### src/rtl/mem_loader.sv
// mem_loader: byte-stream loader that writes framed words into instruction/data memory, then releases the CPU
module mem_loader #(
  parameter logic [7:0] IMEM_CMD = 8'h49,
  parameter logic [7:0] DMEM_CMD = 8'h44,
  parameter logic [7:0] GO_CMD = 8'h47
) (
  input  logic        clock,
  input  logic        reset,
  input  logic [7:0]  in_data,
  input  logic        in_valid,
  output logic        in_ready,
  output logic [0:31] mem_addr,
  output logic [0:31] mem_wdata,
  output logic        imem_we,
  output logic        dmem_we,
  output logic        cpu_hold,
  output logic        done,
  output logic        err
);
  typedef enum logic [2:0] {CMD, ADDR, COUNT, DATA, WRITE, DONE, ERR} state_t;
  state_t state, next;
  logic [31:0] addr, word;
  logic [15:0] count;
  logic [1:0] bcnt;
  logic imem_sel;
  logic acc;
  assign acc = in_valid & in_ready;
  assign in_ready = state == CMD || state == ADDR || state == COUNT || state == DATA;
  assign imem_we = state == WRITE && imem_sel;
  assign dmem_we = state == WRITE && !imem_sel;
  assign cpu_hold = state != DONE;
  assign done = state == DONE;
  assign err = state == ERR;
  assign mem_addr = addr;
  assign mem_wdata = word;
  // state register
  always_ff @(posedge clock or posedge reset)
    if (reset) state <= CMD;
    else state <= next;
  // next-state decode; DONE and ERR have no exit
  always_comb begin
    next = state;
    case (state)
      CMD:   if (acc) next = (in_data == IMEM_CMD || in_data == DMEM_CMD) ? ADDR : (in_data == GO_CMD) ? DONE : ERR;
      ADDR:  if (acc && bcnt == 2'd3) next = COUNT;
      COUNT: if (acc && bcnt == 2'd1) next = ({count[7:0], in_data} == 16'd0) ? CMD : DATA;
      DATA:  if (acc && bcnt == 2'd3) next = WRITE;
      WRITE: next = (count == 16'd1) ? CMD : DATA;
      default: next = state;
    endcase
  end
  // field assembly; each field is shifted in MSB first so idle cycles simply hold it
  always_ff @(posedge clock or posedge reset)
    if (reset) begin
      addr <= '0;
      word <= '0;
      count <= '0;
      bcnt <= '0;
      imem_sel <= 1'b0;
    end else begin
      case (state)
        CMD:   if (acc) begin
          imem_sel <= in_data == IMEM_CMD;
          bcnt <= '0;
        end
        ADDR:  if (acc) begin
          addr <= {addr[23:0], in_data};
          bcnt <= bcnt + 2'd1;
        end
        COUNT: if (acc) begin
          count <= {count[7:0], in_data};
          bcnt <= (bcnt == 2'd1) ? 2'd0 : bcnt + 2'd1;
        end
        DATA:  if (acc) begin
          word <= {word[23:0], in_data};
          bcnt <= bcnt + 2'd1;
        end
        WRITE: begin
          addr <= addr + 32'd4;
          count <= count - 16'd1;
        end
        default: ;
      endcase
    end
endmodule

### config.mk
export PLATFORM = asap7
export DESIGN_NAME = mem_loader
export DESIGN_NICKNAME = d
export VERILOG_FILES = /design/src/rtl/mem_loader.sv
export SDC_FILE = /design/constraint.sdc
export NUM_CORES = 1
export LEC_CHECK = 0
export BUFFER_PORTS_ARGS = -buffer_cell BUFx2_ASAP7_75t_R
export CAP_MARGIN = 40
export CELL_PAD_IN_SITES_DETAIL_PLACEMENT = 1
export CELL_PAD_IN_SITES_GLOBAL_PLACEMENT = 2
export CORE_AREA = 1.5 1.5 12.4 20.7
export CORNER = BC
export CTS_BUF_LIST = BUFx8_ASAP7_75t_R
export DETAILED_ROUTE_END_ITERATION = 6
export DIE_AREA = 0 0 13.9 22.2
export GPL_ROUTABILITY_DRIVEN = 0
export PLACE_DENSITY_LB_ADDON = 0.08
export SYNTH_ARGS = -nofsm -noshare
export SYNTH_HDL_FRONTEND = slang
export SYNTH_SLANG_ARGS = --single-unit
### constraint.sdc
# times in ps, capacitances in fF
create_clock -name clock -period 200 [get_ports clock]
set_input_delay 40 -clock clock [delete_from_list [all_inputs] [get_ports clock]]
set_output_delay 40 -clock clock [all_outputs]
set_load 10 [all_outputs]
After elaboration in Yosys (flattened, before gate mapping)

Index checks and enable logic that the tools add are counted.

Register bits: 86
Bits of input ports: 11
Output and inout bits: 70
Logic and storage cells: 70

$add $sub $neg: 3
Equal/unequal tests: 20
Muxes and demuxes: 18
Bitwise operators: 1
Reductions and logical operators: 22

Operators by type and width:

| kind                                                   | number |
|---|---|
| one-hot mux 32 bit (2 select lines)                    | 1 |
| adder 32 x 3 -> 32 bit (second input constant)         | 1 |
| two-way mux 32 bit                                     | 1 |
| one-hot mux 16 bit (2 select lines)                    | 1 |
| == test 8 x 7 -> 1 bit (second input constant)         | 3 |
| == test 16 x 1 -> 1 bit (second input constant)        | 1 |
| logical NOT 16 bit                                     | 1 |
| two-way mux 16 bit                                     | 1 |
| subtractor 16 x 1 -> 16 bit (second input constant)    | 1 |
| two-way mux 3 bit                                      | 5 |
| one-hot mux 3 bit (5 select lines)                     | 1 |
| two-way mux 2 bit                                      | 7 |
| == test 3 bit (second input constant)                  | 3 |
| inequality test 2 x 1 -> 1 bit (second input constant) | 4 |
| AND reduction 2 bit                                    | 4 |
| == test 3 x 2 -> 1 bit (second input constant)         | 2 |
| inequality test 2 bit (second input constant)          | 3 |
| one-hot mux 2 bit (3 select lines)                     | 1 |
| AND reduction 5 bit                                    | 1 |
| nonzero test 5 bit                                     | 1 |
| logical AND 1 bit                                      | 4 |
| logical OR 1 bit                                       | 4 |
| AND reduction 4 bit                                    | 1 |
| nonzero test 2 bit                                     | 2 |
| other kinds (10)                                       | 10 |

Depth between registers and ports, before layout

Gate-level depths: netlist of run 1.

Word-level depth: 8
Gate-level depth with buffers: 7
Gate-level depth less buffers: 5

Least setup slack after synthesis of run 1

No wires, ideal clock.

Kind: flip-flop to output port
From: register state[2]
To: output done
Data arrival time: 223.0 ps
Data required time: 160.0 ps
Setup slack: -63.0 ps
Cell stages (with the launch flop): 5
Buffers on the path: 2
Path through: DFFASRHQNx1 -> BUFx2 -> BUFx2 -> OR3x1 -> INVx1

Word-level cells in the longest chain between the ends: 1

Ends and longest elaborated chain:

| item                     | line | RTL |
|---|---|---|
| start: declaration       | 21   | `state_t state, next;` |
| start signal: assignment | 39   | `else state <= next;` |
| == test 3 bit            | 32   | `assign done = state == DONE;` |
| end: declaration         | 17   | `output logic done,` |

Every way passes these cells.

Worst setup path in the final report of run 1

From: register addr[5], in the netlist mem_addr[26]
To: register addr[26], in the netlist mem_addr[5]

Word-level cells in the longest chain between the ends: 2

Ends and longest elaborated chain:

| item                                | line | RTL |
|---|---|---|
| start: declaration                  | 22   | `logic [31:0] addr, word;` |
| start signal: assignment            | 67   | `addr <= {addr[23:0], in_data};` |
| start signal: assignment            | 79   | `addr <= addr + 32'd4;` |
| adder 32 x 3 -> 32 bit              | 79   |  |
| one-hot mux 32 bit (2 select lines) | 61   | `case (state)` |

Every way passes these cells.
A chain may end at the register's enable or synchronous reset.

==> out/summary.md, run 1 <==
### STA
* worst-case headroom to the max-slew limit: 68.26%
* final setup violating endpoints: 19
* count of final hold-check violations: 0
* final-layout setup total negative slack: -87.16 ps
* slew at the pin closest to its max-slew limit: 101.6 ps
* max-slew violation count: 0
* Achievable Freq: 4716 MHz
* RSZ-0062 raised after global routing: true
* Worst Setup Slack, final: -12.03 ps
* WHS: 15.53 ps
* clock period minus worst slack: 212.0 ps
* Layout Skew: 2.940 ps
* part of the cycle the worst path needs: 106.0%

### Floorplan
* y dimension of the die: 22.20 µm
* die extent in x: 13.90 µm
* number of top-level design ports: 81
* starting utilization of the core area: 35.52%
* placeable core region: 205.1 µm²
* count of standard-cell rows: 70
* Die Footprint: 308.6 µm²

### Worst setup path
* cell mode on critical path: OR5x1_ASAP7_75t_R
* cells along the critical path: OR5x1, OR3x2, OR5x1, OR3x1, OA211x2
* Bufs and invs on worst path: 0
* gate family responsible for the most delay along the worst path: simple AND/OR/NAND/NOR gates
* critical-path cell with the highest stage delay: DFFASRHQNx1_ASAP7_75t_R
* Worst setup EP type: flip-flop
* WP data arrival: 250 ps
* critical path class: reg2reg
* Worst EP required: 238 ps
* Slowest Stage Delay on Critical Path: 44 ps
* critical path peak fanout: 4
* Critical Path Source Type: flip-flop

### Finish
* final antenna diode count: 0
* final layout net count: 793
* final design area excluding fillers: 99.07 µm²
* share of layout cells above drive strength 1: 39.77%
* share of the core filled with cells in the final layout: 48.29%
* final instance count without filler cells: 927
* area added between synthesis and finish: 35.95%

### Global route
* GRT Residual Overflow: 0
* first-pass GRT wire length: 3.291 mm
* maximum number of pins on one net before global-route repair: 26
* GRT Resource Usage Total: 8.454%
* via count of the first global-routing pass: 5,978

### Power and ir drop
* switch share: 30.40%
* Max IR drop VDD: 6.128 mV
* clock group share of total power: 51.7%
* internal power consumption: 0.6730 mW
* share of total power in sequential cells: 43.1%
* leakage power figure: 67.51 nW
* overall power: 0.9671 mW
* combinational group share of total power: 5.1%
* sw power: 0.2940 mW
* power per standard cell area: 9762 mW/mm²

### Place
* dpl cell area: 92.13 µm²
* Port Buffers: 80
* pre-CTS WS: -9.813 ps
* HPWL after detailed placement: 1.654 mm
* instance count after placement with tap cells included: 877

### Clocking
* Bufs on Longest Clock Path: 2
* master cell of the clock root buffer: BUFx8_ASAP7_75t_R
* Clk pin slew, worst setup/hold paths: 15 ps
* H-tree lvl count: 3
* total clock buffers created by CTS: 9
* Clock Sinks: 86
* clock tree from TritonCTS: built
* later-pin clock latency in the skew report: 43 ps

### Logic synthesis
* summed instance area of the synthesized netlist: 72.87 µm²
* Cell variety after synth: 32
* share of Yosys cell area claimed by the top area cell type: 44.74%
* post-synthesis area per instance: 0.1375 µm²
* share of flip-flops with an asynchronous set or reset: 100.0%
* sequential share of the synthesized area: 44.74%
* Synth warnings: 1
* FF+latch count, synth: 86
* leading area contributor after synthesis: DFFASRHQNx1_ASAP7_75t_R
* most common flop cell mapped by yosys: DFFASRHQNx1_ASAP7_75t_R
* main area contributors after synthesis: DFFASRHQNx1_ASAP7_75t_R 45%, OA21x2_ASAP7_75t_R 6.2%, INVx1_ASAP7_75t_R 5.3%, NAND2x1_ASAP7_75t_R 4.8%, AO21x1_ASAP7_75t_R 4.1%
* gate count after technology mapping: 530

### Worst hold path
* classification of the worst-slack hold path: in2async

### Drt
* Detail Route Antenna Nets: 0
* DR vias: 6,145
* first-pass iteration count of the detailed router: 3
* overall routed net length: 2.188 mm
* number of violations reported at the end of detailed-routing iteration 0: 167
* DR WL/cell: 2.360 µm
* detail-routed via count per cell: 6.629
* remaining routing DRC violations: 0

### Status
* status: finished, violations left
* violated checks: setup timing

### Job
* number of maximum-capacitance constraint violations: 0

[metal layers]
layer  global-route usage (%)  vias to the layer above  part of all wire, %  wire, µm
M7                          0                        -                    0         0
M6                          0                        0                    0         0
M5                      2.484                        0                  3.3        73
M4                      1.689                       58                  5.3       115
M3                      20.80                      289                   59      1283
M2                      15.40                     3548                   33       715
M1                          -                     2250                    -         -
[final timing paths]
path / slack, ps / endpoint / cells past startpoint / startpoint
setup reg to reg: -12 / mem_addr[5] / 5 / mem_addr[26]
min in group clock: 18 / mem_addr[26] / 3 / in_data[5]
hold reg to reg: 39 / count[11] / 1 / count[11]
setup / recovery: -12 / mem_addr[5] / 5 / mem_addr[26]
max in group asynchronous: 123 / mem_wdata[13] / 3 / reset
hold / removal: 16 / mem_addr[12] / 2 / reset
[power by group through the flow]
stage	sequential, mW	combinational [mW]	clock, mW
after floorplan	0.430	0.0301	0
after detailed placement	0.428	0.0492	0
after global routing	0.416	0.0533	0.527
after CTS	0.417	0.0493	0.511
final	0.417	0.0496	0.500
after global placement	0.428	0.0490	0
[synthesized netlist by cell type, types with 12 or more instances]
cell	instances
INVx1_ASAP7_75t_R	89
DFFASRHQNx1_ASAP7_75t_R	86
OA21x2_ASAP7_75t_R	44
NAND2x1_ASAP7_75t_R	40
AO21x1_ASAP7_75t_R	34
BUFx2_ASAP7_75t_R	30
OR3x1_ASAP7_75t_R	24
AND2x2_ASAP7_75t_R	18
AND4x1_ASAP7_75t_R	17
AND3x1_ASAP7_75t_R	16
OAI21x1_ASAP7_75t_R	15
AO221x1_ASAP7_75t_R	13
NOR2x1_ASAP7_75t_R	12
[area by class of cell]
cell class                 instances  area (µm²)
clock buffer                      10       1.750
clock inverter                     6      0.5540
fill                            1410       106.1
inverter                          89       3.995
multi-input combinational        322       34.99
sequential                        86       32.60
tap                              140       4.082
tie                               86       3.762
timing repair buffer             188       17.34
[flip-flops by register name (all words and copies together) (netlist names)]
signal     flops
bcnt           2
state          3
mem_addr      32
imem_sel       1
count         16
mem_wdata     32
[placed cells by master (no fill, tap or decap), types with 4 or more instances in the layout]
cell type,n
AND2x2_ASAP7_75t_R,15
AND3x1_ASAP7_75t_R,15
AND4x1_ASAP7_75t_R,15
AO21x1_ASAP7_75t_R,34
AO221x1_ASAP7_75t_R,13
AO32x1_ASAP7_75t_R,8
AOI211x1_ASAP7_75t_R,4
AOI21x1_ASAP7_75t_R,9
AOI221x1_ASAP7_75t_R,4
AOI22x1_ASAP7_75t_R,5
BUFx2_ASAP7_75t_R,73
BUFx3_ASAP7_75t_R,85
BUFx6f_ASAP7_75t_R,27
BUFx8_ASAP7_75t_R,10
DFFASRHQNx1_ASAP7_75t_R,86
INVx1_ASAP7_75t_R,84
NAND2x1_ASAP7_75t_R,35
NAND2x2_ASAP7_75t_R,6
NOR2x1_ASAP7_75t_R,11
NOR3x1_ASAP7_75t_R,6
OA211x2_ASAP7_75t_R,10
OA21x2_ASAP7_75t_R,44
OAI21x1_ASAP7_75t_R,15
OAI22x1_ASAP7_75t_R,7
OR2x2_ASAP7_75t_R,7
OR3x1_ASAP7_75t_R,18
OR3x2_ASAP7_75t_R,6
OR4x1_ASAP7_75t_R,10
OR5x1_ASAP7_75t_R,5
TIEHIx1_ASAP7_75t_R,86
XNOR2x2_ASAP7_75t_R,4
[logic make-up after synthesis]
logic type             Yosys count  share of synthesized area, %
AND/OR/NAND/NOR                160                         20.83
AO/OA/AOI/OAI                  156                         24.67
buffers and inverters          123                         8.824
flip-flops                      86                         44.74
XOR/XNOR                         4                        0.8804
other                            1                       0.06002
[timing repair]
item	in CTS	in global routing
resized for setup	30	18
pin swaps	25	17
endpoints found under the setup margin	20	42
hold buffers	0	0
setup buffers	11	19
gates cloned	1	3
No activity file was read; power rests on OpenSTA's default activity.
==> inputs of run 2 (changes only) <==
--- a/config.mk
+++ b/config.mk
@@ -5,15 +5,16 @@
 export SDC_FILE = /design/constraint.sdc
 export NUM_CORES = 1
 export LEC_CHECK = 0
+export ABC_AREA = 1
 export BUFFER_PORTS_ARGS = -buffer_cell BUFx2_ASAP7_75t_R
 export CAP_MARGIN = 40
 export CELL_PAD_IN_SITES_DETAIL_PLACEMENT = 1
 export CELL_PAD_IN_SITES_GLOBAL_PLACEMENT = 2
-export CORE_AREA = 1.5 1.5 12.4 20.7
+export CORE_AREA = 1.5 1.5 13.2 22.1
 export CORNER = BC
 export CTS_BUF_LIST = BUFx8_ASAP7_75t_R
 export DETAILED_ROUTE_END_ITERATION = 6
-export DIE_AREA = 0 0 13.9 22.2
+export DIE_AREA = 0 0 14.7 23.6
 export GPL_ROUTABILITY_DRIVEN = 0
 export PLACE_DENSITY_LB_ADDON = 0.08
 export SYNTH_ARGS = -nofsm -noshare
==> out/summary.md, run 2 <==
### Drt
* overall routed net length: 2.383 mm
* DR WL/cell: 2.202 µm
* first-pass iteration count of the detailed router: 2
* Detail Route Antenna Nets: 0
* detail-routed via count per cell: 6.091
* DR vias: 6,590
* number of violations reported at the end of detailed-routing iteration 0: 112
* remaining routing DRC violations: 0

### Worst hold path
* classification of the worst-slack hold path: in2async

### Finish
* commonest non-fill, non-tap cell in the layout: INVx1_ASAP7_75t_R
* area added between synthesis and finish: 34.47%
* fill count: 1,670
* final instance count without filler cells: 1,082
* commonest cells after routing, fill and taps aside: 95 x INVx1_ASAP7_75t_R, 87 x BUFx3_ASAP7_75t_R, 86 x DFFASRHQNx1_ASAP7_75t_R, 86 x TIEHIx1_ASAP7_75t_R, 85 x NOR2x1_ASAP7_75t_R
* final design area excluding fillers: 113.9 µm²
* final layout net count: 938
* final antenna diode count: 0
* share of layout cells above drive strength 1: 35.73%

### Place
* HPWL after detailed placement: 1.798 mm
* instance count after placement with tap cells included: 1,000
* Port Buffers: 80
* dpl cell area: 101.6 µm²

### Logic synthesis
* most frequent cell after synthesis: INVx1_ASAP7_75t_R
* share of Yosys cell area claimed by the top area cell type: 38.48%
* leading area contributor after synthesis: DFFASRHQNx1_ASAP7_75t_R
* most used standard cells in the synthesized netlist: 107 x INVx1_ASAP7_75t_R, 95 x NOR2x1_ASAP7_75t_R, 86 x DFFASRHQNx1_ASAP7_75t_R, 76 x NAND2x1_ASAP7_75t_R, 66 x AO21x1_ASAP7_75t_R
* summed instance area of the synthesized netlist: 84.72 µm²
* Cell variety after synth: 34
* Synth warnings: 1
* FF+latch count, synth: 86
* share of flip-flops with an asynchronous set or reset: 100.0%
* most common flop cell mapped by yosys: DFFASRHQNx1_ASAP7_75t_R
* sequential share of the synthesized area: 38.48%
* main area contributors after synthesis: DFFASRHQNx1_ASAP7_75t_R 38%, NOR2x1_ASAP7_75t_R 9.8%, NAND2x1_ASAP7_75t_R 7.8%, AO21x1_ASAP7_75t_R 6.8%, INVx1_ASAP7_75t_R 5.5%
* gate count after technology mapping: 660
* post-synthesis area per instance: 0.1284 µm²

### STA
* Worst Setup Slack, final: -16.75 ps
* WHS: 14.22 ps
* max-slew violation count: 0
* RSZ-0062 raised after global routing: true
* slew at the pin closest to its max-slew limit: 91.60 ps
* worst-case headroom to the max-slew limit: 71.38%
* clock period minus worst slack: 216.8 ps
* Layout Skew: 3.590 ps
* part of the cycle the worst path needs: 108.4%
* count of final hold-check violations: 0
* Achievable Freq: 4614 MHz
* final setup violating endpoints: 50

### Worst setup path
* gate family responsible for the most delay along the worst path: flip-flops
* Worst EP required: 160 ps
* cell mode on critical path: BUFx12f_ASAP7_75t_R
* critical path peak fanout: 3
* Bufs and invs on worst path: 2
* cells along the critical path: NAND2x2, NOR2x2, BUFx12f, AND2x4, BUFx12f
* Critical Path Source Type: flip-flop
* WP data arrival: 177 ps
* Slowest Stage Delay on Critical Path: 51 ps
* critical path class: reg2out
* critical-path cell with the highest stage delay: DFFASRHQNx1_ASAP7_75t_R
* Worst setup EP type: output port
* cell depth of the worst setup path: 5
* logic depth of the worst register-to-register path: 10

### Global route
* maximum number of pins on one net before global-route repair: 33
* GRT Residual Overflow: 0
* via count of the first global-routing pass: 6,249
* first-pass GRT wire length: 3.462 mm
* GRT Resource Usage Total: 8.099%

### Clocking
* Clock Sinks: 86
* master cell of the clock root buffer: BUFx8_ASAP7_75t_R
* Bufs on Longest Clock Path: 2
* total clock buffers created by CTS: 9
* Clk pin slew, worst setup/hold paths: 15 ps
* H-tree lvl count: 3
* CTS Hold Bufs: 0
* clock tree from TritonCTS: built
* later-pin clock latency in the skew report: 45 ps

### Floorplan
* number of top-level design ports: 81
* starting utilization of the core area: 35.87%
* Die Footprint: 346.9 µm²
* y dimension of the die: 23.60 µm
* placeable core region: 236.2 µm²
* count of standard-cell rows: 75
* die extent in x: 14.70 µm

### Power and ir drop
* power per standard cell area: 8741 mW/mm²
* overall power: 0.9958 mW
* Max IR drop VDD: 3.761 mV
* leakage power figure: 78.97 nW

### Status
* status: finished, violations left
* violated checks: setup timing

### Job
* number of maximum-capacitance constraint violations: 0

## run 2: changes by cell type after synthesis, moves of 10 or more
cell                 change
BUFx2_ASAP7_75t_R       -18
XOR2x2_ASAP7_75t_R      +13
OA21x2_ASAP7_75t_R      -19
NAND3x1_ASAP7_75t_R     +10
OA211x2_ASAP7_75t_R     -10
NAND2x1_ASAP7_75t_R     +36
OR3x1_ASAP7_75t_R       -24
AO21x1_ASAP7_75t_R      +32
NOR2x1_ASAP7_75t_R      +83
INVx1_ASAP7_75t_R       +18
AO221x1_ASAP7_75t_R     -10
OAI21x1_ASAP7_75t_R     +21
AND4x1_ASAP7_75t_R      -13
## run 2: final timing paths
kind,endpoint,from,slack [ps]
max,dmem_we,state[1],-17
min,mem_addr[0],reset,14
max reg2reg,mem_addr[25],state[2],-10
min reg2reg,count[15],count[15],43
max in group asynchronous,mem_addr[21],reset,125
min in group clock,count[2],in_data[2],17
## run 2: cells by family (layout without fill, tap and decap cells)
group	after synthesis	in the layout	synth area share (%)
and+or+nand+nor	251	252	28.33
AOI/OAI and AO/OA	172	172	21.86
buffers and inverters	136	322	8.622
DFF	86	86	38.48
xor gates and xnor gates	14	14	2.667
other	1	86	0.05163
## run 2: cell type report
cell class / instances / area (µm²) / share of cell area, %
tap: 150 / 4.374 / 3.839
multi-input combinational: 438 / 46.06 / 40.43
timing repair inverter: 1 / 0.1021 / 0.08958
clock inverter: 7 / 1.079 / 0.9470
clock buffer: 9 / 1.575 / 1.382
sequential: 86 / 32.60 / 28.62
timing repair buffer: 194 / 19.13 / 16.79
tie: 86 / 3.762 / 3.302
inverter: 111 / 5.249 / 4.607
## run 2: timing repair
item	CTS	global route
setup buffers	16	40
setup endpoints to repair	37	77
gates resized for setup	39	64
cloned	0	10
pin swaps	4	22
## run 2: worst register-to-register path: stages (launching register included)
cell,delay (ps)
DFFASRHQNx1_ASAP7_75t_R,47
BUFx3_ASAP7_75t_R,19
BUFx3_ASAP7_75t_R,14
BUFx6f_ASAP7_75t_R,12
AND2x4_ASAP7_75t_R,16
AND2x4_ASAP7_75t_R,19
BUFx6f_ASAP7_75t_R,14
BUFx3_ASAP7_75t_R,13
NOR2x2_ASAP7_75t_R,11
AO21x1_ASAP7_75t_R,19
AOI22x1_ASAP7_75t_R,11
## run 2: where the power goes
part,switching (mW),internal (mW)
clock network,0.280,0.229
registers,0,0.434
logic,0.0423,0.0102
total,0.323,0.673
## run 2: routing by layer
| metal | wire length, µm | track usage [%] | vias to the layer above |
|---|---|---|---|
| M5 | 64 | 2.082 | 0 |
| M2 | 834 | 14.88 | 3770 |
| M7 | 0 | 0 | - |
| M1 | - | - | 2539 |
| M6 | 0 | 0 | 0 |
| M4 | 102 | 2.168 | 52 |
| M3 | 1382 | 19.57 | 229 |
## run 2: metrics by stage
step | utilization [%] | TNS [ps] | setup slack, ps
final | 48.23 | -191.7 | -16.75
after global routing | 48.23 | -458.9 | -22.66
after CTS | 45.36 | -159.7 | -18.04
after detailed placement | 43.01 | -5.737 | -1.807
after global placement | 43.01 | -0.2583 | -0.2583
after floorplan | - | -649.1 | -22.12
==> inputs of run 3 (changes only) <==
--- a/config.mk
+++ b/config.mk
@@ -16,6 +16,7 @@
 export DETAILED_ROUTE_END_ITERATION = 6
 export DIE_AREA = 0 0 14.7 23.6
 export GPL_ROUTABILITY_DRIVEN = 0
+export HOLD_SLACK_MARGIN = 15.0
 export PLACE_DENSITY_LB_ADDON = 0.08
 export SYNTH_ARGS = -nofsm -noshare
 export SYNTH_HDL_FRONTEND = slang
==> out/summary.md, run 3 (synthesized netlist as in run 2, its figures left out) <==
### Status
* status: finished, violations left
* violated checks: setup timing

### Global route
* maximum number of pins on one net before global-route repair: 33
* GRT Resource Usage Total: 8.099%
* GRT Residual Overflow: 0
* via count of the first global-routing pass: 6,252
* first-pass GRT wire length: 3.462 mm

### STA
* final setup violating endpoints: 48
* final-layout setup total negative slack: -172.8 ps
* part of the cycle the worst path needs: 108.4%
* Layout Skew: 3.677 ps
* Achievable Freq: 4614 MHz
* max-slew violation count: 0
* RSZ-0062 raised after global routing: true
* worst-case headroom to the max-slew limit: 71.31%
* Worst Setup Slack, final: -16.75 ps
* count of final hold-check violations: 0
* clock period minus worst slack: 216.8 ps
* slew at the pin closest to its max-slew limit: 91.80 ps

### Floorplan
* number of top-level design ports: 81
* y dimension of the die: 23.60 µm
* placeable core region: 236.2 µm²
* count of standard-cell rows: 75
* starting utilization of the core area: 35.87%
* Die Footprint: 346.9 µm²
* die extent in x: 14.70 µm

### Drt
* number of violations reported at the end of detailed-routing iteration 0: 111
* Detail Route Antenna Nets: 0
* amount of wire on M4 after detailed routing: 105 µm
* M2 wire length: 828 µm
* DR WL/cell: 2.200 µm
* DR vias: 6,599
* overall routed net length: 2.385 mm
* remaining routing DRC violations: 0
* detail-routed via count per cell: 6.088
* first-pass iteration count of the detailed router: 3
* M3 WL post-DR: 1.387 mm

### Place
* Port Buffers: 80
* instance count after placement with tap cells included: 1,000
* pre-CTS WS: -1.807 ps
* HPWL after detailed placement: 1.798 mm

### Power and ir drop
* Max IR drop VDD: 3.762 mV
* combinational group share of total power: 5.4%
* internal power consumption: 0.6738 mW
* clock group share of total power: 51.1%
* overall power: 0.9959 mW
* power per standard cell area: 8730 mW/mm²
* switch share: 32.33%
* leakage power figure: 79.05 nW
* share of total power in sequential cells: 43.5%
* sw power: 0.3220 mW

### Clocking
* later-pin clock latency in the skew report: 45 ps
* clock tree from TritonCTS: built
* master cell of the clock root buffer: BUFx8_ASAP7_75t_R
* total clock buffers created by CTS: 9
* Clock Sinks: 86
* Clk pin slew, worst setup/hold paths: 15 ps
* Bufs on Longest Clock Path: 2
* H-tree lvl count: 3

### Finish
* commonest cells after routing, fill and taps aside: 95 x INVx1_ASAP7_75t_R, 87 x BUFx3_ASAP7_75t_R, 86 x DFFASRHQNx1_ASAP7_75t_R, 86 x TIEHIx1_ASAP7_75t_R, 85 x NOR2x1_ASAP7_75t_R
* share of the core filled with cells in the final layout: 48.30%
* share of layout cells above drive strength 1: 35.87%
* commonest non-fill, non-tap cell in the layout: INVx1_ASAP7_75t_R
* fill count: 1,671
* final layout net count: 940
* area added between synthesis and finish: 34.64%
* final instance count without filler cells: 1,084
* final antenna diode count: 0

### Worst setup path
* critical path peak fanout: 3
* slack of the worst reg-to-reg path: -9 ps
* Critical R2R Capture: mem_addr[25]
* critical path class: reg2out
* Critical R2R Launch: state[2]
* logic depth of the worst register-to-register path: 10
* WP data arrival: 177 ps
* Worst setup EP type: output port
* Critical Path Source Type: flip-flop
* Worst EP required: 160 ps

### Worst hold path
* classification of the worst-slack hold path: in2reg
* startpoint of the most critical hold path: in_data[3]
* sink of the worst hold path: mem_addr[28]
* Worst Hold Path Cells: 2

### Job
* number of maximum-capacitance constraint violations: 0

-- run 3: cell count changes in the layout (fill, tap and decap cells not counted), sizes merged --
cell | previous run | this run
BUF | 203 | 205
-- run 3: routing by layer --
metal  vias to the layer above  global-route usage [%]  share of wire [%]
M7                           -                       0                  0
M6                           0                       0                  0
M5                           0                   2.082                2.7
M4                          50                   2.156                4.4
M3                         225                   19.57                 58
M2                        3781                   14.89                 35
M1                        2543                       -                  -
-- run 3: what timing repair did --
| action | CTS | global route |
|---|---|---|
| hold buffers | 1 | 1 |
| setup endpoints to repair | 37 | 77 |
| hold endpoints to repair | 7 | 1 |
| pin swaps | 4 | 22 |
| gates cloned | 0 | 10 |
| setup buffers | 16 | 40 |
| gates resized for setup | 39 | 64 |
-- run 3: per-stage QoR --
stage / cell area [µm²] / hold slack, ps
floorplan: 89.24 / 40.21
global placement: 101.6 / 41.80
detailed placement: 101.6 / 43.02
CTS: 107.2 / 15.72
global route: 114.1 / 17.81
finish: 114.1 / 20.75
-- run 3: worst max path at each step --
stage	from	to	slack (ps)
after detailed placement	state[2]	mem_addr[18]	-2
after floorplan	state[2]	count[3]	-22
after global placement	state[2]	mem_addr[18]	-0.3
final	state[1]	dmem_we	-17
after global routing	state[0]	dmem_we	-23
after CTS	state[1]	dmem_we	-18
-- run 3: cell type report --
class,instances,area (µm²),area share [%]
multi-input combinational,438,46.06,40.38
sequential,86,32.60,28.58
timing repair buffer,196,19.27,16.90
inverter,111,5.249,4.601
tap,150,4.374,3.834
tie,86,3.762,3.298
clock buffer,9,1.575,1.380
clock inverter,7,1.079,0.9458
timing repair inverter,1,0.1021,0.08947
-- run 3: worst max-delay path: stages (launching register included) --
cell and delay, ps:
DFFASRHQNx1_ASAP7_75t_R 51, NAND2x2_ASAP7_75t_R 17, NOR2x2_ASAP7_75t_R 17, BUFx12f_ASAP7_75t_R 16, AND2x4_ASAP7_75t_R 14, BUFx12f_ASAP7_75t_R 14
-- run 3: power by group through the flow --
stage	logic [mW]	registers, mW	clock network (mW)
floorplan	0.0343	0.448	0
global placement	0.0522	0.445	0
detailed placement	0.0523	0.445	0
CTS	0.0528	0.434	0.517
global route	0.0572	0.433	0.540
finish	0.0534	0.434	0.509
